===== src/rtl/regfile_wb_arbiter_pkg.sv =====
// Shared OpenGPU register-file writeback definitions: port count, widths,
// writeback port identifiers and the writeback FSM state encoding.
package pkg_opengpu;
   localparam int NUM_WB_PORTS   = 3;
   localparam int REG_ADDR_WIDTH = 5;
   localparam int DATA_WIDTH     = 32;

   typedef enum logic [1:0] {
      WB_ALU = 2'd0,
      WB_LSU = 2'd1,
      WB_SFU = 2'd2
   } wb_port_e;

   typedef logic [0:0] rf_state_t;
   localparam rf_state_t ST_RUN  = 1'b0;
   localparam rf_state_t ST_INIT = 1'b1;
endpackage


===== src/rtl/regfile_wb_arbiter_rr_arbiter.sv =====
// Generic round-robin arbiter: one-hot grant to the first requester at or
// after the priority pointer; the pointer advances past the winner on accept.
module rr_arbiter #(
   parameter int N = 3
) (
   input  logic         clk,
   input  logic         rst_n,
   input  logic [N-1:0] req_i,
   input  logic         accept_i,
   output logic [N-1:0] gnt_o
);
   localparam int PW = (N > 1) ? $clog2(N) : 1;

   logic [PW-1:0] ptr_q, ptr_d;
   logic          found;
   int            sel;

   always_comb begin
      gnt_o = '0;
      found = 1'b0;
      sel   = 0;
      // First pass: requesters at or above the pointer; second pass wraps.
      for (int i = 0; i < N; i++) begin
         if (!found && req_i[i] && (i >= int'(ptr_q))) begin
            found    = 1'b1;
            sel      = i;
            gnt_o[i] = 1'b1;
         end
      end
      for (int i = 0; i < N; i++) begin
         if (!found && req_i[i]) begin
            found    = 1'b1;
            sel      = i;
            gnt_o[i] = 1'b1;
         end
      end
      ptr_d = ptr_q;
      if (accept_i && found) ptr_d = (sel == N-1) ? '0 : PW'(sel + 1);
   end

   always_ff @(posedge clk or negedge rst_n) begin
      if (!rst_n) ptr_q <= '0;
      else        ptr_q <= ptr_d;
   end
endmodule


===== src/rtl/regfile_wb_arbiter.sv =====
// Register-file writeback arbiter: round-robin grants one writeback port per
// cycle into a registered write stage, with a one-cycle context-init state.
module regfile_wb_arbiter
   import pkg_opengpu::*;
#(
   parameter int NUM_WB_PORTS = pkg_opengpu::NUM_WB_PORTS
) (
   input  logic                                          clk,
   input  logic                                          rst_n,
   input  logic [NUM_WB_PORTS-1:0]                       wb_valid,
   output logic [NUM_WB_PORTS-1:0]                       wb_ready,
   input  logic [NUM_WB_PORTS-1:0][REG_ADDR_WIDTH-1:0]   wb_addr,
   input  logic [NUM_WB_PORTS-1:0][DATA_WIDTH-1:0]       wb_data,
   input  logic                                          init_req,
   output logic                                          rf_we,
   output logic [REG_ADDR_WIDTH-1:0]                     rf_rd_addr,
   output logic [DATA_WIDTH-1:0]                         rf_rd_data,
   output logic                                          rf_init_context,
   output logic                                          init_done,
   output logic [15:0]                                   conflict_cnt
);
   rf_state_t                 state_q, state_d;
   logic [NUM_WB_PORTS-1:0]   gnt;
   logic                      grant_en, xfer, multi;
   logic [REG_ADDR_WIDTH-1:0] sel_addr;
   logic [DATA_WIDTH-1:0]     sel_data;
   logic                      rf_we_q, init_done_q;
   logic [REG_ADDR_WIDTH-1:0] rf_addr_q;
   logic [DATA_WIDTH-1:0]     rf_data_q;
   logic [15:0]               conflict_q;

   // Init takes precedence over writes, so no grant is issued while it is pending.
   assign grant_en = (state_q == ST_RUN) && !init_req;

   rr_arbiter #(.N(NUM_WB_PORTS)) u_rr (
      .clk      (clk),
      .rst_n    (rst_n),
      .req_i    (wb_valid),
      .accept_i (grant_en),
      .gnt_o    (gnt)
   );

   assign wb_ready = grant_en ? gnt : '0;
   assign xfer     = |wb_ready;
   assign multi    = $countones(wb_valid) > 1;

   always_comb begin
      sel_addr = '0;
      sel_data = '0;
      for (int i = 0; i < NUM_WB_PORTS; i++) begin
         if (wb_ready[i]) begin
            sel_addr = wb_addr[i];
            sel_data = wb_data[i];
         end
      end
   end

   always_comb begin
      state_d = state_q;
      if (state_q == ST_RUN) begin
         if (init_req) state_d = ST_INIT;
      end else begin
         state_d = ST_RUN;
      end
   end

   always_ff @(posedge clk or negedge rst_n) begin
      if (!rst_n) begin
         state_q     <= ST_RUN;
         rf_we_q     <= 1'b0;
         rf_addr_q   <= '0;
         rf_data_q   <= '0;
         init_done_q <= 1'b0;
         conflict_q  <= '0;
      end else begin
         state_q     <= state_d;
         // Writes to register 0 are accepted but discarded.
         rf_we_q     <= xfer && (sel_addr != '0);
         init_done_q <= (state_q == ST_INIT);
         if (xfer) begin
            rf_addr_q <= sel_addr;
            rf_data_q <= sel_data;
         end
         if (multi && (conflict_q != 16'hFFFF)) conflict_q <= conflict_q + 16'd1;
      end
   end

   assign rf_we           = rf_we_q;
   assign rf_rd_addr      = rf_addr_q;
   assign rf_rd_data      = rf_data_q;
   assign rf_init_context = (state_q == ST_INIT);
   assign init_done       = init_done_q;
   assign conflict_cnt    = conflict_q;
endmodule


===== config.mk =====
export PLATFORM = asap7
export DESIGN_NAME = regfile_wb_arbiter
export DESIGN_NICKNAME = d
export VERILOG_FILES = /design/src/rtl/regfile_wb_arbiter_pkg.sv /design/src/rtl/regfile_wb_arbiter_rr_arbiter.sv /design/src/rtl/regfile_wb_arbiter.sv
export SDC_FILE = /design/constraint.sdc
export NUM_CORES = 1
export LEC_CHECK = 0
export BUFFER_PORTS_ARGS = -buffer_cell BUFx2_ASAP7_75t_R
export CORE_AREA = 1 1 11.7 12.9
export CORNER = WC
export CTS_CLUSTER_SIZE = 20
export DETAILED_ROUTE_END_ITERATION = 7
export DIE_AREA = 0 0 12.7 13.9
export PLACE_DENSITY = 0.71
export SYNTH_ARGS = -nofsm -noshare
export SYNTH_HDL_FRONTEND = slang
export SYNTH_SLANG_ARGS = --single-unit

===== constraint.sdc =====
# times in ps, capacitances in fF
create_clock -name clk -period 450 [get_ports clk]
set_input_delay 22.5 -clock clk [delete_from_list [all_inputs] [get_ports clk]]
set_output_delay 22.5 -clock clk [all_outputs]
set_load 5 [all_outputs]

==> impl_metrics.env, run 1 <==
export IMPL_status="finished with violations"
export IMPL_violations="setup timing"
export IMPL_syn_avg_cell_area_um2=0.138
export IMPL_cts_tree="built"
export IMPL_wl_per_cell_um=1.75
export IMPL_tns_ps=-29.8
export IMPL_fin_area_um2=75.9
export IMPL_drt_wl_total_um=1360
export IMPL_ys_flop_type="DFFASRHQNx1"
export IMPL_route_vias_total=4705
export IMPL_seq_area_um2=22.0
export IMPL_maxCapViolCount=0
export IMPL_worst_clock_skew_ps=5.74
export IMPL_synthTopCellsByArea="DFFASRHQNx1 (45%), AO22x1 (9.7%), AO221x1 (9.6%)"
export IMPL_layout_cells_non_filler=777
export IMPL_dp_cells=676
export IMPL_p_leak_nw=751
export IMPL_critPathKind="flip-flop to flip-flop"
export IMPL_cts_root_buf="BUFx4"
export IMPL_multiInputGateArea_um2=20.9
export IMPL_drc=0
export IMPL_gp_congestion=0.531
export IMPL_slew_viol_final=0
export IMPL_core_area_um2=124
export IMPL_max_freq_mhz=2190
export IMPL_ys_ff_latch=58
export IMPL_fill_cells=661
export IMPL_num_antenna_cells=0
export IMPL_drt_iter0_drc=111
export IMPL_clock_latency_ps=88
export IMPL_required_ps=511
export IMPL_area_growth_pct=56.1
export IMPL_initial_core_util=0.393
export IMPL_layout_nets=804
export IMPL_pre_cts_ws_ps=-8.05
export IMPL_hpwl_um=1010
export IMPL_drive_gt1_frac=0.505
export IMPL_post_route_util=0.614
export IMPL_postPlaceCellArea_um2=67.0
export IMPL_numCtsBuffers=9
export IMPL_ys_seq_area_frac=0.452
export IMPL_peakVddDrop_mv=4.94
export IMPL_fp_row_count=43
export IMPL_postSynthCellCount=351
export IMPL_p_total_uw=513
export IMPL_fp_dieH_um=13.9
export IMPL_rsz0062_at_grt="yes"
export IMPL_async_flop_share=1.00
export IMPL_maxSlewHeadroom=0.510
export IMPL_crit_arrival_ps=519
export IMPL_via_per_inst=6.06
export IMPL_synth_cell_types=28
export IMPL_synth_common_cells="INVx1 (99), DFFASRHQNx1 (58), AO22x1 (36)"
export IMPL_htree_levels=3
export IMPL_grt_max_degree=38
export IMPL_yosys_warnings=1
export IMPL_final_antenna_net_count=0
export IMPL_whs_ps=1.36
export IMPL_grt_use_total=0.0949
export IMPL_fin_crit_sh=1.02
export IMPL_hold_viol=0
export IMPL_synth_top_area_frac=0.452
export IMPL_cp_max_fo=6
export IMPL_hold_class="input pin to async pin"
export IMPL_grt_pass1_wl_um=2150
export IMPL_drtPass1Iterations=5
export IMPL_fin_ws_ps=-7.31
export IMPL_setup_viol=6
export IMPL_die_w_um=12.7
export IMPL_design_die_area_um2=177
export IMPL_tightestPinTransition_ps=157
export IMPL_clock_sinks=58
export IMPL_startpoint_type="flip-flop"
export IMPL_io_buffers=175
export IMPL_period_needed_ps=457
export IMPL_clk_pin_slew_ps=31
export IMPL_cts_buffer_depth=2
export IMPL_synth_area_um2=48.6
export IMPL_grt_pass1_vias=4687
export IMPL_gr_total_overflow=0
export IMPL_yosys_area_top_type="DFFASRHQNx1"
export IMPL_yosysMostFrequentCell="INVx1"
export IMPL_powerDensity_nw_per_um2=6760
export IMPL_setup_worst_path_end_class="flip-flop"
export IMPL_io_pin_count=176
-- repair_timing --
action / CTS / global route
setup buffers: 1 / 2
endpoints found under the hold margin: 74 / 2
endpoints found under the setup margin: 17 / 29
pin swaps: 4 / 7
hold buffers: 81 / 2
-- flip-flops by register name, summed over array words and instances (netlist names) --
register / cells
u_rr.ptr_q: 2
rf_rd_data: 32
rf_rd_addr: 5
init_done: 1
conflict_cnt: 16
rf_we: 1
rf_init_context: 1
-- metal layers --
metal  up-vias  wire (um)  global-route usage
M7           -          0                   0
M6           0          0                   0
M5           0        104              0.0500
M4         114        152              0.0340
M3         374        663               0.191
M2        2434        437               0.191
M1        1783          -                   -
-- where the power goes --
group	internal (mW)	switching [mW]	leakage, nW
combinational	0.106	0.138	578
clock	0.0631	0.0418	35.1
sequential	0.150	0.0125	139
-- area by class of cell --
| type | count | area share |
|---|---|---|
| repair buffers | 287 | 0.285 |
| well taps | 86 | 0.0331 |
| multi-input cells | 174 | 0.275 |
| inverters | 99 | 0.0577 |
| flip-flops and latches | 58 | 0.290 |
| tie cells | 58 | 0.0334 |
| clock buffers | 15 | 0.0258 |
-- logic make-up after synthesis --
| kind of cell | share of synthesized area |
|---|---|
| AOI/OAI and AO/OA | 0.257 |
| xor gates and xnor gates | 0.0381 |
| adders and majority gates | 0.00270 |
| buffers and inverters | 0.118 |
| DFF | 0.452 |
| other | 0.000900 |
| and+or+nand+nor | 0.132 |
-- path summary, 6_finish.rpt --
kind / slack [ps] / endpoint / depth (start not counted) / startpoint
min in group clk: 3 / rf_rd_data[31] / 3 / wb_data[63]
setup / recovery: -7 / conflict_cnt[2] / 6 / conflict_cnt[3]
hold reg to reg: 101 / conflict_cnt[11] / 1 / conflict_cnt[11]
hold / removal: 1 / rf_rd_data[22] / 4 / rst_n
setup reg to reg: -7 / conflict_cnt[2] / 6 / conflict_cnt[3]
max in group asynchronous: 400 / rf_rd_data[2] / 4 / rst_n
-- cells in the final DEF, fill, tap and decap left out, drive strengths merged, types with 6 or more instances in the layout --
master / count
AND2: 6
AO21: 6
AO22: 36
AO221: 32
BUF: 302
DFFASRHQN: 58
INV: 99
NAND2: 34
OA21: 8
OR3: 10
OR4: 6
TIEHI: 58
XNOR2: 11
-- worst max-delay path: stages, from the launching register on --
cell,delay (ps)
DFFASRHQNx1,95
OR4x2,76
OR5x2,95
OR3x2,62
NAND2x2,30
OR3x2,39
XNOR2x1,32
Power figures use the tool's default switching activity.
==> inputs of run 2 (changes only) <==
PLACE_DENSITY = 0.69   (was 0.71)
REMOVE_ABC_BUFFERS = 1   (was not set)
clock period = 427 ps   (was 450 ps; I/O delays follow)
==> run 2 against run 1 <==
Compared with the run above: the flow finishes with violations (hold timing, setup timing); critical path depth unchanged; count of clock-buffer cells in the layout decreased by 1; first-iteration DRC count increased by 13%; via count increased by 7.0%; hold slack worse by 1.7 ps; flip-flop and latch count did not move; routed wire length is 11% higher; die area unchanged; maximum frequency decreased by 1.4%; cell count up 5.8%; sequential share of layout area fell by 1.8 points; largest power group unchanged; highest routed layer unchanged.
==> impl_metrics.env, run 2 (synthesis gave the netlist of run 1 again) <==
export IMPL_fill_cells=617
export IMPL_die_w_um=12.7
export IMPL_io_pin_count=176
export IMPL_layout_cells_non_filler=822
export IMPL_setup_worst_path_end_class="flip-flop"
export IMPL_postPlaceCellArea_um2=67.3
export IMPL_peakVddDrop_mv=4.18
export IMPL_drt_wl_total_um=1500
export IMPL_final_common_cell="BUFx2"
export IMPL_gr_total_overflow=0
export IMPL_cpMostUsedCell="OR3x2"
export IMPL_gp_congestion=0.569
export IMPL_powerDensity_nw_per_um2=6670
export IMPL_rsz0062_at_grt="yes"
export IMPL_fp_dieH_um=13.9
export IMPL_clk_pin_slew_ps=29
export IMPL_htree_levels=3
export IMPL_setup_viol=25
export IMPL_layout_common_cells="BUFx2 (303), INVx1 (96), DFFASRHQNx1 (58), TIEHIx1 (58), AO22x1 (34)"
export IMPL_period_needed_ps=464
export IMPL_startpoint_type="flip-flop"
export IMPL_grt_max_degree=59
export IMPL_drc=0
export IMPL_layout_nets=849
export IMPL_slowest_delay_ps=96
export IMPL_critPathKind="flip-flop to flip-flop"
export IMPL_initial_core_util=0.393
export IMPL_largest_register_ffs=32
export IMPL_cpMaxStageDelayCell="OR5x2"
export IMPL_status="finished with violations"
export IMPL_violations="hold timing, setup timing"
export IMPL_core_area_um2=124
export IMPL_multiInputGateArea_um2=21.0
export IMPL_grt_pass1_vias=4885
export IMPL_seq_area_um2=22.0
export IMPL_tightestPinTransition_ps=261
export IMPL_drtPass1Iterations=4
export IMPL_cp_max_fo=6
export IMPL_cts_tree="built"
export IMPL_maxSlewHeadroom=0.185
export IMPL_grt_use_total=0.0999
export IMPL_maxCapViolCount=0
export IMPL_crit_arrival_ps=520
export IMPL_design_die_area_um2=177
export IMPL_wl_per_cell_um=1.83
export IMPL_fin_ws_ps=-36.6
export IMPL_p_leak_nw=888
export IMPL_via_per_inst=6.12
export IMPL_whs_ps=-0.336
export IMPL_route_vias_total=5032
export IMPL_drive_gt1_frac=0.537
export IMPL_cts_buffer_depth=2
export IMPL_final_antenna_net_count=0
export IMPL_numCtsBuffers=9
export IMPL_cts_root_buf="BUFx4"
export IMPL_required_ps=483
export IMPL_fin_crit_sh=1.09
export IMPL_hpwl_um=1030
export IMPL_fin_area_um2=80.8
export IMPL_max_freq_mhz=2160
export IMPL_hold_viol=1
export IMPL_slew_viol_final=0
export IMPL_clock_sinks=58
export IMPL_area_growth_pct=66.3
export IMPL_num_antenna_cells=0
export IMPL_hold_class="input pin to async pin"
export IMPL_path_cells="OR4x2 -> OR5x2 -> OR3x2 -> NAND2x2 -> OR3x2 -> XNOR2x1"
export IMPL_worst_clock_skew_ps=6.16
export IMPL_grt_pass1_wl_um=2260
export IMPL_io_buffers=175
export IMPL_drt_iter0_drc=125
export IMPL_clock_latency_ps=88
export IMPL_fp_row_count=43
export IMPL_dp_cells=679
-- run 2: changes by cell type in the layout (fill, tap and decap cells not counted), sizes merged --
cell  change
INV       +1
BUF      +44
-- run 2: area by class of cell --
type                            count  area share
Clock buffer                       14      0.0213
Clock inverter                      1    0.000902
Inverter                           99      0.0541
Multi-Input combinational cell    174       0.260
Sequential cell                    58       0.272
Tap cell                           86      0.0310
Tie cell                           58      0.0314
Timing Repair Buffer              332       0.329
-- run 2: critical path: cells and delay by family, from the launching register on --
kind | cells | cell delay (ps)
xor gates and xnor gates | 1 | 32
and+or+nand+nor | 5 | 304
DFF | 1 | 96
-- run 2: timing repair --
action	CTS	global route
hold buffers	94	11
hold endpoints to repair	96	9
setup buffers	11	10
cloned	2	3
endpoints found under the setup margin	40	50
gates resized for setup	33	27
pin swaps	13	15
-- run 2: power by group --
group	switching [mW]	internal (mW)	leakage, nW
clock network	0.0423	0.0580	31.0
registers	0.0126	0.158	139
logic	0.150	0.117	719
-- run 2: worst paths after layout --
kind,startpoint,to,slack (ps),cells after the start
worst max-delay path,conflict_cnt[9],conflict_cnt[5],-37,6
worst min-delay path,rst_n,conflict_cnt[13],-0.3,2
worst max register to register,conflict_cnt[9],conflict_cnt[5],-37,6
worst min register to register,rf_rd_data[24],rf_rd_data[24],103,2
max in group asynchronous,rst_n,rf_rd_data[24],360,2
min in group clk,wb_addr[0],rf_rd_addr[0],6,3
-- run 2: per-layer routing --
layer | vias to the layer above | GRT usage | wire (um)
M7 | - | 0 | 0
M6 | 0 | 0 | 0
M5 | 0 | 0.0472 | 87
M4 | 95 | 0.0589 | 249
M3 | 494 | 0.197 | 712
M2 | 2570 | 0.189 | 453
M1 | 1873 | - | -
-- run 2: per-stage QoR --
stage | hold WS, ps | util | setup slack (ps) | total power, mW | setup TNS [ps]
final | -0.336 | 0.654 | -36.6 | 0.539 | -391
after global routing | 0.385 | 0.654 | -47.3 | 0.557 | -777
after detailed placement | 63.5 | 0.545 | -39.6 | 0.413 | -465
after global placement | 63.0 | 0.545 | -32.0 | 0.411 | -294
after floorplan | -6.90 | - | -86.3 | 0.330 | -3185
after CTS | 0.199 | 0.632 | -36.7 | 0.532 | -385
==> inputs of run 3 (changes only) <==
--- a/constraint.sdc
+++ b/constraint.sdc
@@ -4,2 +4,2 @@
 set_output_delay 21.35 -clock clk [all_outputs]
-set_load 5 [all_outputs]
+set_load 2 [all_outputs]
==> run 3 against run 2 <==
Compared with the run above: the flow still finishes with violations (hold timing, setup timing); maximum frequency fell by 0.14%; largest power group unchanged; count of clock-buffer cells in the layout did not move; critical path depth did not move; design area fell by 1.6%; clock skew fell by 0.42 ps; flip-flop and latch count did not move; global-route usage fell by 0.16 points; utilization fell by 1.1 points; non-clock buffer count fell by 3; sequential share of layout area rose by 0.44 points; combinational power fell by 17%.
==> impl_metrics.env, run 3 (synthesis gave the netlist of run 1 again) <==
export IMPL_grt_max_degree=59
export IMPL_required_ps=483
export IMPL_p_total_uw=493
export IMPL_multiInputGateArea_um2=21.0
export IMPL_largest_register_ffs=32
export IMPL_reg2reg_depth=6
export IMPL_gp_congestion=0.569
export IMPL_setup_worst_path_end_class="flip-flop"
export IMPL_final_antenna_net_count=0
export IMPL_r2r_end="conflict_cnt[5]"
export IMPL_num_antenna_cells=0
export IMPL_route_vias_total=4977
export IMPL_area_growth_pct=63.7
export IMPL_seq_area_um2=22.0
export IMPL_rsz0062_at_grt="yes"
export IMPL_drc=0
export IMPL_cts_buffer_depth=2
export IMPL_wl_per_cell_um=1.83
export IMPL_tightestPinTransition_ps=266
export IMPL_clk_pin_slew_ps=29
export IMPL_crit_arrival_ps=520
export IMPL_drt_wl_total_um=1500
export IMPL_fp_dieH_um=13.9
export IMPL_netSwitchingFraction=0.331
export IMPL_startpoint="conflict_cnt[9]"
export IMPL_layout_common_cells="BUFx2 (306), INVx1 (96), DFFASRHQNx1 (58), TIEHIx1 (58), AO22x1 (34)"
export IMPL_fp_row_count=43
export IMPL_powerDensity_nw_per_um2=6200
export IMPL_numCtsBuffers=9
export IMPL_die_w_um=12.7
export IMPL_whs_ps=-3.38
export IMPL_htree_levels=3
export IMPL_worst_clock_skew_ps=5.74
export IMPL_cpMaxStageDelayCell="OR5x2"
export IMPL_final_common_cell="BUFx2"
export IMPL_r2r_start="conflict_cnt[9]"
export IMPL_cp_max_fo=6
export IMPL_postPlaceCellArea_um2=67.3
export IMPL_internal_power_uw=329
export IMPL_period_needed_ps=464
export IMPL_path_cells="OR4x2 -> OR5x2 -> OR3x2 -> NAND2x2 -> OR3x2 -> XNOR2x1"
export IMPL_via_per_inst=6.08
export IMPL_maxCapViolCount=0
export IMPL_gr_total_overflow=0
export IMPL_startpoint_type="flip-flop"
export IMPL_core_area_um2=124
export IMPL_drt_iter0_drc=119
export IMPL_layout_nets=846
export IMPL_design_die_area_um2=177
export IMPL_drtPass1Iterations=4
export IMPL_critPathKind="flip-flop to flip-flop"
export IMPL_slew_viol_final=0
export IMPL_cts_tree="built"
export IMPL_r2r_slack_ps=-37
export IMPL_setup_viol=20
export IMPL_fin_area_um2=79.5
export IMPL_io_pin_count=176
export IMPL_initial_core_util=0.393
export IMPL_p_switching_uw=163
export IMPL_pwr_share_comb=0.450
export IMPL_grt_pass1_wl_um=2240
export IMPL_peakVddDrop_mv=3.92
export IMPL_clock_sinks=58
export IMPL_status="finished with violations"
export IMPL_maxSlewHeadroom=0.170
export IMPL_fin_crit_sh=1.09
export IMPL_clock_latency_ps=88
export IMPL_hold_viol=2
export IMPL_hpwl_um=1030
export IMPL_layout_cells_non_filler=819
export IMPL_dp_cells=679
export IMPL_hold_class="input pin to async pin"
export IMPL_fill_cells=634
export IMPL_post_route_util=0.644
export IMPL_drive_gt1_frac=0.535
export IMPL_cpMostUsedCell="OR3x2"
export IMPL_io_buffers=175
export IMPL_violations="hold timing, setup timing"
export IMPL_pwr_share_seq=0.347
export IMPL_grt_pass1_vias=4839
export IMPL_p_leak_nw=833
export IMPL_fin_ws_ps=-37.3
export IMPL_pwr_share_clk=0.203
export IMPL_slowest_delay_ps=96
export IMPL_cts_root_buf="BUFx4"
export IMPL_max_freq_mhz=2150
export IMPL_grt_use_total=0.0983
-- run 3: cell types whose count changed in the layout (fill, tap and decap cells not counted) --
| cell | delta |
|---|---|
| BUFx12f | -6 |
| BUFx6f | +2 |
| BUFx4f | -2 |
| BUFx2 | +3 |
-- run 3: per-layer routing --
| layer | GRT usage | up-vias | wire, um |
|---|---|---|---|
| M7 | 0 | - | 0 |
| M6 | 0 | 0 | 0 |
| M5 | 0.0474 | 0 | 94 |
| M4 | 0.0562 | 103 | 240 |
| M3 | 0.191 | 439 | 710 |
| M2 | 0.191 | 2568 | 454 |
| M1 | - | 1867 | - |
-- run 3: worst max path at each step --
stage	to	slack, ps	depth (start not counted)
floorplan	rf_we	-70	6
global placement	conflict_cnt[5]	-32	6
detailed placement	conflict_cnt[5]	-40	6
CTS	conflict_cnt[5]	-37	6
global route	conflict_cnt[2]	-47	6
finish	conflict_cnt[5]	-37	6
-- run 3: metrics by stage --
stage               TNS (ps)  setup slack (ps)
floorplan              -2217             -70.3
global placement        -294             -32.0
detailed placement      -465             -39.6
CTS                     -382             -36.7
global route            -613             -47.3
finish                  -369             -37.3
-- run 3: cell type report --
| cell class | instances | area share |
|---|---|---|
| clock inverters | 1 | 0.000917 |
| tie cells | 58 | 0.0319 |
| inverters | 99 | 0.0550 |
| repair buffers | 329 | 0.318 |
| well taps | 86 | 0.0315 |
| multi-input cells | 174 | 0.264 |
| flip-flops and latches | 58 | 0.276 |
| clock buffers | 14 | 0.0216 |
-- run 3: repair_timing --
| item | in CTS | in global routing |
|---|---|---|
| hold endpoints to repair | 96 | 10 |
| cloned | 1 | 3 |
| hold buffers | 93 | 12 |
| setup endpoints to repair | 40 | 40 |
| setup buffers | 10 | 8 |
| pin swaps | 16 | 15 |
| gates resized for setup | 28 | 13 |
-- run 3: worst max-delay path: cells and delay by family (launching register included) --
family / cells / cell delay [ps]
XOR/XNOR: 1 / 32
AND/OR/NAND/NOR: 5 / 304
flip-flops: 1 / 96
-- run 3: power groups by stage --
| stage | clock, mW | sequential, mW | combinational [mW] |
|---|---|---|---|
| after floorplan | 0 | 0.177 | 0.112 |
| after global placement | 0 | 0.173 | 0.196 |
| after detailed placement | 0 | 0.174 | 0.198 |
| after CTS | 0.101 | 0.171 | 0.216 |
| after global routing | 0.106 | 0.173 | 0.232 |
| final | 0.100 | 0.171 | 0.222 |
